$ cat config.mk
export PLATFORM = asap7
export DESIGN_NAME = i2c_dac_write_sequencer
export DESIGN_NICKNAME = d
export VERILOG_FILES = /design/src/rtl/i2c_dac_write_sequencer.sv
export SDC_FILE = /design/constraint.sdc
export NUM_CORES = 1
export LEC_CHECK = 0
export BUFFER_PORTS_ARGS = -buffer_cell BUFx2_ASAP7_75t_R
export CORE_AREA = 2 2 10.6 10.8
export CORNER = BC
export CTS_BUF_LIST = BUFx8_ASAP7_75t_R BUFx16f_ASAP7_75t_R
export CTS_CLUSTER_DIAMETER = 40
export DETAILED_ROUTE_END_ITERATION = 12
export DIE_AREA = 0 0 12.6 12.8
export PLACE_DENSITY = 0.83
export REMOVE_ABC_BUFFERS = 1
export SYNTH_ARGS = -nofsm -noshare
export SYNTH_HDL_FRONTEND = slang
export SYNTH_SLANG_ARGS = --single-unit
$ cat constraint.sdc
# times in ps, capacitances in fF
create_clock -name clock -period 255 [get_ports clock]
set_input_delay 51 -clock clock [delete_from_list [all_inputs] [get_ports clock]]
set_output_delay 51 -clock clock [all_outputs]
set_load 1 [all_outputs]
$ cat src/rtl/i2c_dac_write_sequencer.sv
// i2c_dac_write_sequencer: drives a byte-level I2C master through one
// 4-byte DAC channel write (addr/W, command, data MSB, data LSB, STOP),
// with bounded retry on nack/timeout/watchdog and a done/dac_update pulse.
module i2c_dac_write_sequencer #(
   parameter logic [6:0]  SLAVE_ADDR   = 7'h48,
   parameter logic [3:0]  CMD_NIBBLE   = 4'h3,
   parameter logic [3:0]  MAX_RETRY    = 4'd3,
   parameter logic [19:0] ACK_WAIT_MAX = 20'd1000000
) (
   input  logic        clock,
   input  logic        reset,
   input  logic        req_valid,
   output logic        req_ready,
   input  logic [1:0]  req_ch,
   input  logic [11:0] req_value,
   output logic        m_start,
   output logic        m_stop,
   output logic        m_rw,
   output logic        m_go,
   output logic [7:0]  m_data_w,
   input  logic        m_idle,
   input  logic        m_ack,
   input  logic        m_nack,
   input  logic        m_timeout,
   output logic        busy,
   output logic        done,
   output logic        error,
   output logic [1:0]  err_code,
   output logic        dac_update
);

   typedef enum logic [2:0] {
      IDLE, ISSUE, WAIT_ACK, ISSUE_STOP, WAIT_STOP, BACKOFF
   } state_t;

   state_t      state, state_nx;
   logic [1:0]  idx, idx_nx;
   logic [3:0]  retry, retry_nx;
   logic [19:0] wdog, wdog_nx;
   logic [1:0]  cause, cause_nx;
   logic [1:0]  last_code, last_code_nx;
   logic        seen_low, seen_low_nx;
   logic [1:0]  ch;
   logic [11:0] value;
   logic [7:0]  cur_byte;
   logic        accept;
   logic        wd_exp;

   assign accept = (state == IDLE) && req_valid;
   assign wd_exp = (wdog == ACK_WAIT_MAX - 20'd1);
   assign m_rw   = 1'b0;

   // Byte table lookup for the current index
   always_comb begin
      cur_byte = 8'h00;
      case (idx)
         2'd0: cur_byte = {SLAVE_ADDR, 1'b0};
         2'd1: cur_byte = {CMD_NIBBLE, 2'b00, ch};
         2'd2: cur_byte = value[11:4];
         2'd3: cur_byte = {value[3:0], 4'h0};
         default: cur_byte = 8'h00;
      endcase
   end

   // State and datapath registers; request captured only on accept
   always_ff @(posedge clock or posedge reset) begin
      if (reset) begin
         state     <= IDLE;
         idx       <= 2'd0;
         retry     <= 4'd0;
         wdog      <= 20'd0;
         cause     <= 2'd0;
         last_code <= 2'd0;
         seen_low  <= 1'b0;
         ch        <= 2'd0;
         value     <= 12'd0;
      end else begin
         state     <= state_nx;
         idx       <= idx_nx;
         retry     <= retry_nx;
         wdog      <= wdog_nx;
         cause     <= cause_nx;
         last_code <= last_code_nx;
         seen_low  <= seen_low_nx;
         if (accept) begin
            ch    <= req_ch;
            value <= req_value;
         end
      end
   end

   // Next-state and command/status outputs
   always_comb begin
      state_nx     = state;
      idx_nx       = idx;
      retry_nx     = retry;
      wdog_nx      = wdog;
      cause_nx     = cause;
      last_code_nx = last_code;
      seen_low_nx  = seen_low;
      req_ready    = 1'b0;
      busy         = 1'b1;
      m_go         = 1'b0;
      m_start      = 1'b0;
      m_stop       = 1'b0;
      m_data_w     = 8'h00;
      done         = 1'b0;
      dac_update   = 1'b0;
      error        = 1'b0;
      err_code     = last_code;
      case (state)
         IDLE: begin
            req_ready = 1'b1;
            busy      = 1'b0;
            if (req_valid) begin
               state_nx = ISSUE;
               idx_nx   = 2'd0;
            end
         end
         ISSUE: begin
            m_data_w = cur_byte;
            if (m_idle) begin
               m_go     = 1'b1;
               m_start  = (idx == 2'd0);
               wdog_nx  = 20'd0;
               state_nx = WAIT_ACK;
            end
         end
         WAIT_ACK: begin
            // master shifts data_w serially, so keep it stable until status
            m_data_w = cur_byte;
            wdog_nx  = wdog + 20'd1;
            if (m_timeout) begin
               cause_nx = 2'd2;
               state_nx = BACKOFF;
            end else if (m_nack) begin
               cause_nx = 2'd1;
               state_nx = BACKOFF;
            end else if (m_ack) begin
               if (idx == 2'd3) begin
                  state_nx = ISSUE_STOP;
               end else begin
                  idx_nx   = idx + 2'd1;
                  state_nx = ISSUE;
               end
            end else if (wd_exp) begin
               cause_nx = 2'd3;
               state_nx = BACKOFF;
            end
         end
         ISSUE_STOP: begin
            if (m_idle) begin
               m_go        = 1'b1;
               m_stop      = 1'b1;
               wdog_nx     = 20'd0;
               seen_low_nx = 1'b0;
               state_nx    = WAIT_STOP;
            end
         end
         WAIT_STOP: begin
            // completion needs the master to leave idle and come back
            wdog_nx = wdog + 20'd1;
            if (!m_idle) seen_low_nx = 1'b1;
            if (m_timeout) begin
               cause_nx = 2'd2;
               state_nx = BACKOFF;
            end else if (seen_low && m_idle) begin
               done       = 1'b1;
               dac_update = 1'b1;
               retry_nx   = 4'd0;
               state_nx   = IDLE;
            end else if (wd_exp) begin
               cause_nx = 2'd3;
               state_nx = BACKOFF;
            end
         end
         BACKOFF: begin
            if (m_idle) begin
               if (retry < MAX_RETRY) begin
                  retry_nx = retry + 4'd1;
                  idx_nx   = 2'd0;
                  state_nx = ISSUE;
               end else begin
                  error        = 1'b1;
                  err_code     = cause;
                  last_code_nx = cause;
                  retry_nx     = 4'd0;
                  state_nx     = IDLE;
               end
            end
         end
         default: state_nx = IDLE;
      endcase
   end

endmodule

* Word-level counts from Yosys, hierarchy flattened
Index checks and enable logic that the tools add are counted.
** Cells by class
- $mul :: 0
- Div/mod/pow operators :: 0
- Order comparisons :: 1
- Shift-type cells :: 0
- Multiplexer cells :: 56
- $add $sub $neg :: 3
- Bitwise gates (word level) :: 0
- Reduce and logical (&&, ||, !) cells :: 18
- Eq/ne operators :: 24
** Operator list (number)
- $pmux 20 s2 :: 1
- $mux 2 :: 17
- $pmux 8 s4 :: 1
- $mux 3 :: 10
- $ne 2x2->1 const B :: 12
- $add 20x1->20 const B :: 1
- $eq 20x20->1 const B :: 1
- $mux 20 :: 1
- $pmux 3 s6 :: 1
- $mux 1 :: 16
- $mux 4 :: 4
- $mux 8 :: 1
- $pmux 4 s2 :: 1
- $reduce_and 4->1 :: 2
- $reduce_and 8->1 :: 1
- $reduce_bool 2->1 :: 4
- $eq 3x2->1 const B :: 2
- $eq 3x3->1 const B :: 2
- $pmux 2 s3 :: 1
- $reduce_and 3->1 :: 2
- $reduce_or 2->1 :: 3
- $add 4x1->4 const B :: 1
- $eq 2x2->1 const B :: 2
- $lt 4x2->1 const B :: 1
- other kinds (13) :: 14
** Word-level totals
- Bits in writable memories :: 0
- Word-level logic and storage cells :: 111
- Memories :: 0
- Flip-flop bits (word level) :: 48
- Bits in latches :: 0
- Memory bits (read-only) :: 0

* Longest topological paths before layout
Gate-level depths: netlist of run 1.
- Word-level depth :: 6
- Gate-level depth with buffers :: 7

* Worst setup path before layout of run 1
OpenSTA, ideal clock, no wires.
- Kind :: input to output
- From :: input port m_idle
- To :: output port m_start
- Data required time :: 204.0 ps
- Path slack :: 28.8 ps
- Data arrival time :: 175.2 ps
- Stages :: 6
- Cell sequence :: BUFx2 INVx1 OR3x1 BUFx2 INVx1 AND4x1
** Between the ends
- Cells in the longest elaborated chain, start to end :: 2
** RTL lines
- start: declaration :: RTL line 21 : input logic m_idle,
- $mux 1 :: RTL line 122 : if (m_idle) begin
- $mux 1 :: RTL line 111 : case (state)
- end: declaration :: RTL line 16 : output logic m_start,
No other way between the ends.

* Worst setup path in the final report of run 1
- From :: register state[0]
- To :: output port err_code[1]
** Between the ends
- Cells in the longest elaborated chain, start to end :: 2
** RTL lines
- start: declaration :: RTL line 36 : state_t state, state_nx;
- start signal: assignment :: RTL line 78 : state <= state_nx;
- $eq 3x3->1 :: RTL line 111
- $mux 2 :: RTL line 111
- end: declaration :: RTL line 28 : output logic [1:0] err_code,
No other way between the ends.

==> results of run 1 <==
-- what timing repair did --
| item | CTS | global route |
|---|---|---|
| resized for setup | 3 | 3 |
| setup buffers | 2 | 2 |
| hold buffers | 0 | 0 |
| setup endpoints to repair | 6 | 4 |
-- worst min-delay path by stage --
stage	slack [ps]	end
2_1_floorplan	40	cause[0]$_DFFE_PP0P_
3_3_place_gp	42	cause[0]$_DFFE_PP0P_
3_5_place_dp	43	cause[0]$_DFFE_PP0P_
4_1_cts	27	cause[0]$_DFFE_PP0P_
5_1_grt	26	value[6]$_DFFE_PP0P_
6_report	27	value[6]$_DFFE_PP0P_
-- final cells by class --
class,count,share of cell area (%)
sequential,46,35.6
clock inverter,3,0.416
multi-input combinational,205,42.6
inverter,39,3.57
tie,47,4.19
tap,64,3.81
timing repair buffer,51,8.09
clock buffer,5,1.78
-- through the flow --
stage	total power [mW]	hold WS (ps)
after floorplan	0.936	40.5
after global placement	1.05	42.1
after detailed placement	1.06	43.2
after CTS	1.26	26.7
after global routing	1.32	25.8
final	1.27	27.0
-- synth_stat cells, drive strengths merged --
cell type | n | area (um2)
TIELO | 1 | 0.0437
NOR2 | 11 | 0.962
OA21 | 24 | 2.45
AOI22 | 2 | 0.292
AO21 | 28 | 2.48
AND2 | 16 | 1.40
BUF | 16 | 1.17
OR5 | 2 | 0.248
AO32 | 3 | 0.350
AND5 | 4 | 0.467
AOI21 | 4 | 0.467
MAJ | 1 | 0.131
OR2 | 6 | 0.525
OAI21 | 6 | 0.700
AND4 | 8 | 0.816
OA22 | 1 | 0.146
AO221 | 1 | 0.146
AO211 | 1 | 0.233
TIEHI | 1 | 0.0437
DFFASRHQN | 46 | 17.4
OAI22 | 3 | 0.437
INV | 39 | 1.71
NOR3 | 2 | 0.321
AOI211 | 4 | 0.700
XOR2 | 2 | 0.321
NAND2 | 29 | 2.54
OR3 | 15 | 1.36
OR4 | 6 | 0.627
AND3 | 14 | 1.22
OA211 | 12 | 1.40
-- placed cells by master (no fill, tap or decap), types with 2 or more instances in the layout --
| cell type | instances |
|---|---|
| DFFASRHQNx1 | 46 |
| TIEHIx1 | 46 |
| BUFx2 | 38 |
| INVx1 | 37 |
| NAND2x1 | 29 |
| AO21x1 | 26 |
| OA21x2 | 24 |
| AND2x2 | 16 |
| OR3x1 | 14 |
| AND3x1 | 13 |
| OA211x2 | 12 |
| BUFx3 | 12 |
| NOR2x1 | 11 |
| AND4x1 | 7 |
| OR2x2 | 6 |
| OAI21x1 | 6 |
| OR4x1 | 5 |
| BUFx8 | 5 |
| AND5x1 | 4 |
| AOI21x1 | 4 |
| AOI211x1 | 4 |
| INVx2 | 3 |
| AO32x1 | 3 |
| OAI22x1 | 3 |
| XOR2x2 | 2 |
| NOR3x1 | 2 |
| AO21x2 | 2 |
| AOI22x1 | 2 |
-- routing by layer --
layer  vias to the layer above  part of all wire (%)  global-route usage [%]
M1                        1191                     -                       -
M2                        1694                    38                    13.8
M3                         200                    48                    11.6
M4                          32                   9.1                    1.47
M5                           0                   4.2                    1.96
M6                           0                     0                       0
M7                           -                     0                       0
-- state kept, by name, indices dropped and copies added, names as in the netlist --
| name | count |
|---|---|
| cause | 2 |
| ch | 2 |
| idx | 2 |
| last_code | 2 |
| retry | 2 |
| seen_low | 1 |
| state | 3 |
| value | 12 |
| wdog | 20 |
-- logic make-up (layout without fill, tap and decap cells) --
logic type	after synthesis	after routing	share of synthesized area (%)
compound gates	89	89	23.8
xor+xnor	2	2	0.780
fa+ha+maj	1	1	0.319
buf+inv	55	98	6.98
flops	46	46	42.4
other cells	2	47	0.213
simple gates	113	113	25.5
-- report_power, final --
group          total (mW)  leakage (nW)  switching, mW  internal, mW
clock               0.189         0.892         0.0949        0.0945
combinational       0.670          18.6          0.333         0.337
sequential          0.415          5.10         0.0743         0.340
total                1.27          24.6          0.503         0.772
==> run summary, run 1 <==
outcome - completed
Die Area - 161 um2
ANT cells - 0
crit path cell chain - INVx2 > AND3x4 > AND4x2 > NAND2x1 > OA21x2 > BUFx2
Clock Sinks - 46
Multi-input gate area - 20.9 um2
routed wire length - 812 um
via count - 3,117
Pleak - 24.6 nW
drt drc - 0
R2R Path End - wdog[18]$_DFFE_PP0P_
PnR worst setup slack - 6.48 ps
Setup Skew - 2.28 ps
CP peak stage delay - 50 ps
final hold vios - 0
GRT Total Usage - 5.93%
Synthesis Warnings - 1
dpl cell area - 47.4 um2
Num CTS Buffers - 5
R2R Setup Slk - 16 ps
GRT Residual Overflow - 0
die height - 12.8 um
synthesis-stage register bit count - 46
FMAX - 4.02 GHz
Clock Latency Late Sink - 37 ps
M2 wire length - 310 um
Least-Margin Pin Slew - 111 ps
Die W - 12.6 um
DP Worst Slack - 31.0 ps
DP HPWL - 618 um
Root Buffer - BUFx8
highest net fanout along the worst path - 5
Reg area - 17.4 um2
Routed Antenna Nets - 0
Mapped Cells - 308
Starting Density - 55.8%
M4 wire length - 74 um
Crit path depth - 6
Worst R2R Path Depth - 7
endpoint type of the worst setup path - output pin
Worst EP required - 204 ps
Hold Startpoint - req_value[6]
Slew Limit Fails - 0
Final setup viols - 0
Critical Path Source Type - flip-flop
Cell variety after synth - 34
wire per inst - 1.77 um
shortest period the worst path allows - 249 ps
vias in the first global route - 2,783
Hold Path Depth - 2
Port Buf Inserts - 38
Post-Layout Cell Count - 460
CTS tree - done
# fillers - 408
global-route wire length before repair - 1.31 mm
worst r2r src - state[1]$_DFFE_PP0P_
final core occ - 66.5%
Longest Clk Path Bufs - 2
layout cell share with drive strength beyond 1 - 33.1%
Worst-path clk slew - 14 ps
Detailed Routing Iterations Pass 1 - 3
MaxCap Viol Count - 0
Core Region - 73.7 um2
dpl cells - 448
RSZ-0062 raised after global routing - false
relative max-transition margin - 65.3%
Buf/Inv on CP - 2
WP data arrival - 198 ps
Crit-path slowest cell - DFFASRHQNx1
Layout area overhead - 19.2%
CP endpoint - err_code[1]
crit path launch - state[0]$_DFFE_PP0P_
design area - 49.0 um2
syn avg cell area - 0.134 um2
Final GP Congestion - 0.590
Setup CP Type - flip-flop to output pin
largest net degree at the start of global routing - 31
Iteration-0 DRC Markers - 97
H-tree depth - 2
CP delay by family, top - simple AND/OR/NAND/NOR gates
row count - 32
Final nets - 416
Final period util - 97.5%
Synth Cell Area - 41.1 um2
pwr/cell area - 26,000 mW/mm2
peak supply drop - 6.41 mV
sequential share of the synthesized area - 42.4%
Hold Path Class - primary input to flip-flop
vias per std cell - 6.78
setup TNS - 0 ps
# IOs - 40
M3 Wirelength - 393 um
No activity file was read; power rests on OpenSTA's default activity.
==> run 2, diff against run 1 <==
Settings changed: MAX_ROUTING_LAYER set to M5.
==> run summary, run 2 (same netlist as run 1, synthesis figures left out) <==
layout cell share with drive strength beyond 1 - 32.9%
Final period util - 97.8%
Detailed Routing Iterations Pass 1 - 4
drt drc - 0
most frequent cells in the layout - 46 x DFFASRHQNx1, 46 x TIEHIx1, 38 x BUFx2, 37 x INVx1, 29 x NAND2x1
final hold vios - 0
M3 Wirelength - 388 um
global-route wire length before repair - 1.30 mm
WP data arrival - 199 ps
Final nets - 415
pwr/cell area - 25,900 mW/mm2
Final GP Congestion - 0.644
peak supply drop - 6.90 mV
Setup CP Type - flip-flop to output pin
crit path cell chain - INVx2 > AND3x4 > AND4x2 > NAND2x1 > OA21x2 > BUFx2
Hold Startpoint - req_value[7]
sequential share of power - 32.6%
largest net degree at the start of global routing - 31
endpoint type of the worst setup path - output pin
Crit-path slowest cell - DFFASRHQNx1
DP HPWL - 619 um
dpl cell area - 47.4 um2
Clock Sinks - 46
Starting Density - 55.8%
relative max-transition margin - 66.2%
Die Area - 161 um2
highest net fanout along the worst path - 5
Iteration-0 DRC Markers - 125
Die W - 12.6 um
biggest regs - wdog x20, value x12, state x3
clock network fraction of total power - 14.8%
switching share of power - 39.5%
max reg flops - 20
Port Buf Inserts - 38
Core Region - 73.7 um2
shortest period the worst path allows - 250 ps
Num CTS Buffers - 5
Critical Path Source Type - flip-flop
Slew Limit Fails - 0
setup TNS - 0 ps
vias in the first global route - 2,814
Root Buffer - BUFx8
MaxCap Viol Count - 0
RSZ-0062 raised after global routing - false
Longest Clk Path Bufs - 2
M4 wire length - 82 um
Setup Skew - 2.78 ps
Final setup viols - 0
worst r2r src - state[1]$_DFFE_PP0P_
Pleak - 24.5 nW
outcome - completed
Clock Latency Late Sink - 38 ps
design area - 48.9 um2
H-tree depth - 2
# IOs - 40
largest register by flop count - wdog
CP peak stage delay - 51 ps
via count - 3,163
Hold-fix buffers, CTS - 0
Least-Margin Pin Slew - 108 ps
logic gate share of total power - 52.6%
M2 wire length - 298 um
Hold Path Class - primary input to flip-flop
Layout area overhead - 19.0%
NetSw - 0.501 mW
die height - 12.8 um
GRT Residual Overflow - 0
max layer used - M5
Worst EP required - 204 ps
internal power component - 0.768 mW
row count - 32
Worst-path clk slew - 15 ps
ANT cells - 0
vias per std cell - 6.89
crit path launch - state[0]$_DFFE_PP0P_
CTS tree - done
GRT Total Usage - 7.84%
FMAX - 4.01 GHz
wire per inst - 1.76 um
routed wire length - 807 um
Routed Antenna Nets - 0
[run 2: per-layer routing]
metal  global-route usage, %  up-vias
M1                         -     1189
M2                      13.9     1716
M3                      11.7      228
M4                      1.64       30
M5                      2.14        0
M6                         -        0
M7                         -        -
[run 2: what timing repair did]
item	CTS	global route
setup buffers	2	1
pin swaps	0	1
setup endpoints to repair	4	4
resized for setup	4	2
[run 2: per-stage QoR]
| stage | util [%] | worst slack [ps] | hold WS (ps) | std cells | power, mW |
|---|---|---|---|---|---|
| after floorplan | - | 14.0 | 40.5 | 337 | 0.936 |
| after global placement | 64.3 | 33.8 | 42.2 | 448 | 1.05 |
| after detailed placement | 64.3 | 30.5 | 42.6 | 448 | 1.06 |
| after CTS | 66.1 | 1.80 | 26.3 | 458 | 1.26 |
| after global routing | 66.4 | 0.360 | 25.0 | 459 | 1.32 |
| final | 66.4 | 5.49 | 26.1 | 459 | 1.27 |
[run 2: power groups by stage]
stage	sequential [mW]	combinational, mW	clock (mW)
after floorplan	0.439	0.497	0
after global placement	0.419	0.633	0
after detailed placement	0.421	0.641	0
after CTS	0.413	0.657	0.191
after global routing	0.419	0.698	0.199
final	0.414	0.668	0.187
[run 2: path summary, 6_finish.rpt]
| kind | end | slack (ps) | cells past startpoint |
|---|---|---|---|
| min in group asynchronous | ch[0]$_DFFE_PP0P_ | 37 | 2 |
| worst max-delay path | err_code[0] | 5 | 6 |
| max in group asynchronous | wdog[14]$_DFFE_PP0P_ | 157 | 3 |
| worst min-delay path | value[7]$_DFFE_PP0P_ | 26 | 2 |
| worst max register to register | wdog[18]$_DFFE_PP0P_ | 28 | 6 |
| worst min register to register | cause[1]$_DFFE_PP0P_ | 42 | 1 |
[run 2: final cells by class]
class / count / area, um2
multi-input combinational: 205 / 20.9
fill: 377 / 24.8
tie: 47 / 2.06
timing repair buffer: 50 / 3.88
tap: 64 / 1.87
sequential: 46 / 17.4
clock buffer: 5 / 0.875
clock inverter: 3 / 0.204
inverter: 39 / 1.75
[run 2: critical path, delay by kind of cell, from the launching register on]
| kind | cells | cell delay, ps |
|---|---|---|
| DFF | 1 | 51 |
| AOI/OAI and AO/OA | 1 | 14 |
| and+or+nand+nor | 3 | 65 |
| buffers and inverters | 2 | 29 |
==> run 3, diff against run 2 <==
Settings changed: CORE_AREA 2 2 10.6 10.8 to 2 2 9.3 12.3, DIE_AREA 0 0 12.6 12.8 to 0 0 11.3 14.3.
==> run summary, run 3 (same netlist as run 1, synthesis figures left out) <==
outcome - completed
global-route wire length before repair - 1.34 mm
# IOs - 40
Pleak - 24.8 nW
biggest regs - wdog x20, value x12, state x3
Worst R2R Path Depth - 6
Clock Latency Late Sink - 38 ps
die height - 14.3 um
Iteration-0 DRC Markers - 102
vias per std cell - 6.62
CP peak stage delay - 51 ps
Starting Density - 56.9%
# fillers - 375
largest register by flop count - wdog
pwr/cell area - 26,000 mW/mm2
ANT cells - 0
Hold Path Class - primary input to flip-flop
final hold vios - 0
Crit-path slowest cell - DFFASRHQNx1
max reg flops - 20
Num CTS Buffers - 5
vias in the first global route - 2,901
highest net fanout along the worst path - 5
Worst EP required - 204 ps
DP HPWL - 634 um
Final GP Congestion - 0.599
final core occ - 68.6%
routed wire length - 834 um
Routed Antenna Nets - 0
Layout area overhead - 20.6%
setup TNS - 0 ps
wire per inst - 1.77 um
Die W - 11.3 um
Post-Layout Cell Count - 471
WP data arrival - 199 ps
Port Buf Inserts - 38
GRT Total Usage - 8.17%
design area - 49.6 um2
Multi-input gate area - 20.9 um2
CTS tree - done
FMAX - 3.99 GHz
peak supply drop - 7.51 mV
MaxCap Viol Count - 0
Longest Clk Path Bufs - 2
Final setup viols - 0
most frequent cells in the layout - 46 x DFFASRHQNx1, 46 x TIEHIx1, 38 x BUFx2, 37 x INVx1, 29 x NAND2x1
Root Buffer - BUFx8
Crit path depth - 6
H-tree depth - 2
Hold Path Depth - 2
Final nets - 417
CP delay by family, top - simple AND/OR/NAND/NOR gates
layout cell share with drive strength beyond 1 - 33.2%
Setup CP Type - flip-flop to output pin
endpoint type of the worst setup path - output pin
R2R Setup Slk - 28 ps
Setup Skew - 2.44 ps
row count - 37
shortest period the worst path allows - 250 ps
Core Region - 72.3 um2
Reg area - 17.4 um2
Least-Margin Pin Slew - 101 ps
GRT Residual Overflow - 0
via count - 3,120
Critical Path Source Type - flip-flop
Detailed Routing Iterations Pass 1 - 4
hold slack - 26.2 ps
relative max-transition margin - 68.5%
largest net degree at the start of global routing - 47
Slew Limit Fails - 0
crit path cell chain - INVx2 > AND3x4 > AND4x2 > NAND2x1 > OA21x2 > BUFx2
Buf/Inv on CP - 2
Clock Sinks - 46
dpl cell area - 47.9 um2
dpl cells - 461
Hold-fix buffers, CTS - 0
drt drc - 0
Worst-path clk slew - 15 ps
Final period util - 98.2%
Die Area - 162 um2
==> run 3: routing by layer <==
layer | up-vias | part of all wire [%] | track usage [%] | routed length (um)
M5 | 0 | 4.9 | 2.53 | 41
M6 | 0 | 0 | - | 0
M2 | 1690 | 34 | 12.7 | 284
M1 | 1193 | - | - | -
M7 | - | 0 | - | 0
M4 | 38 | 8.0 | 1.49 | 67
M3 | 199 | 53 | 13.6 | 440
==> run 3: worst paths after layout <==
path                                 startpoint                endpoint
setup / recovery           state[0]$_DFFE_PP0P_             err_code[0]
hold / removal                     req_value[4]    value[4]$_DFFE_PP0P_
setup reg to reg           state[1]$_DFFE_PP0P_    wdog[18]$_DFFE_PP0P_
hold reg to reg            cause[1]$_DFFE_PP0P_    cause[1]$_DFFE_PP0P_
max in group asynchronous                 reset  last_code[1]$_DFF_PP0_
min in group asynchronous                 reset     wdog[9]$_DFFE_PP0P_
==> run 3: area by class of cell <==
cell class / instances / share of cell area [%]
multi-input cells: 205 / 42.1
flip-flops and latches: 46 / 35.1
clock buffers: 5 / 1.76
well taps: 74 / 4.35
tie cells: 47 / 4.14
inverters: 39 / 3.50
repair buffers: 52 / 8.05
clock inverters: 3 / 0.999
==> run 3: power breakdown <==
group          switching (mW)  internal, mW
Sequential             0.0712         0.340
Combinational           0.340         0.337
Clock                   0.102        0.0977
==> run 3: metrics by stage <==
step | setup slack, ps | total power, mW
2_1_floorplan | 14.0 | 0.936
3_3_place_gp | 33.1 | 1.06
3_5_place_dp | 30.6 | 1.07
4_1_cts | 0.395 | 1.28
5_1_grt | -0.331 | 1.33
6_report | 4.54 | 1.29
==> run 3: what timing repair did <==
action,4_1_cts,5_1_grt
pin swaps,0,2
resized for setup,2,3
endpoints found under the setup margin,4,4
setup buffers,1,1
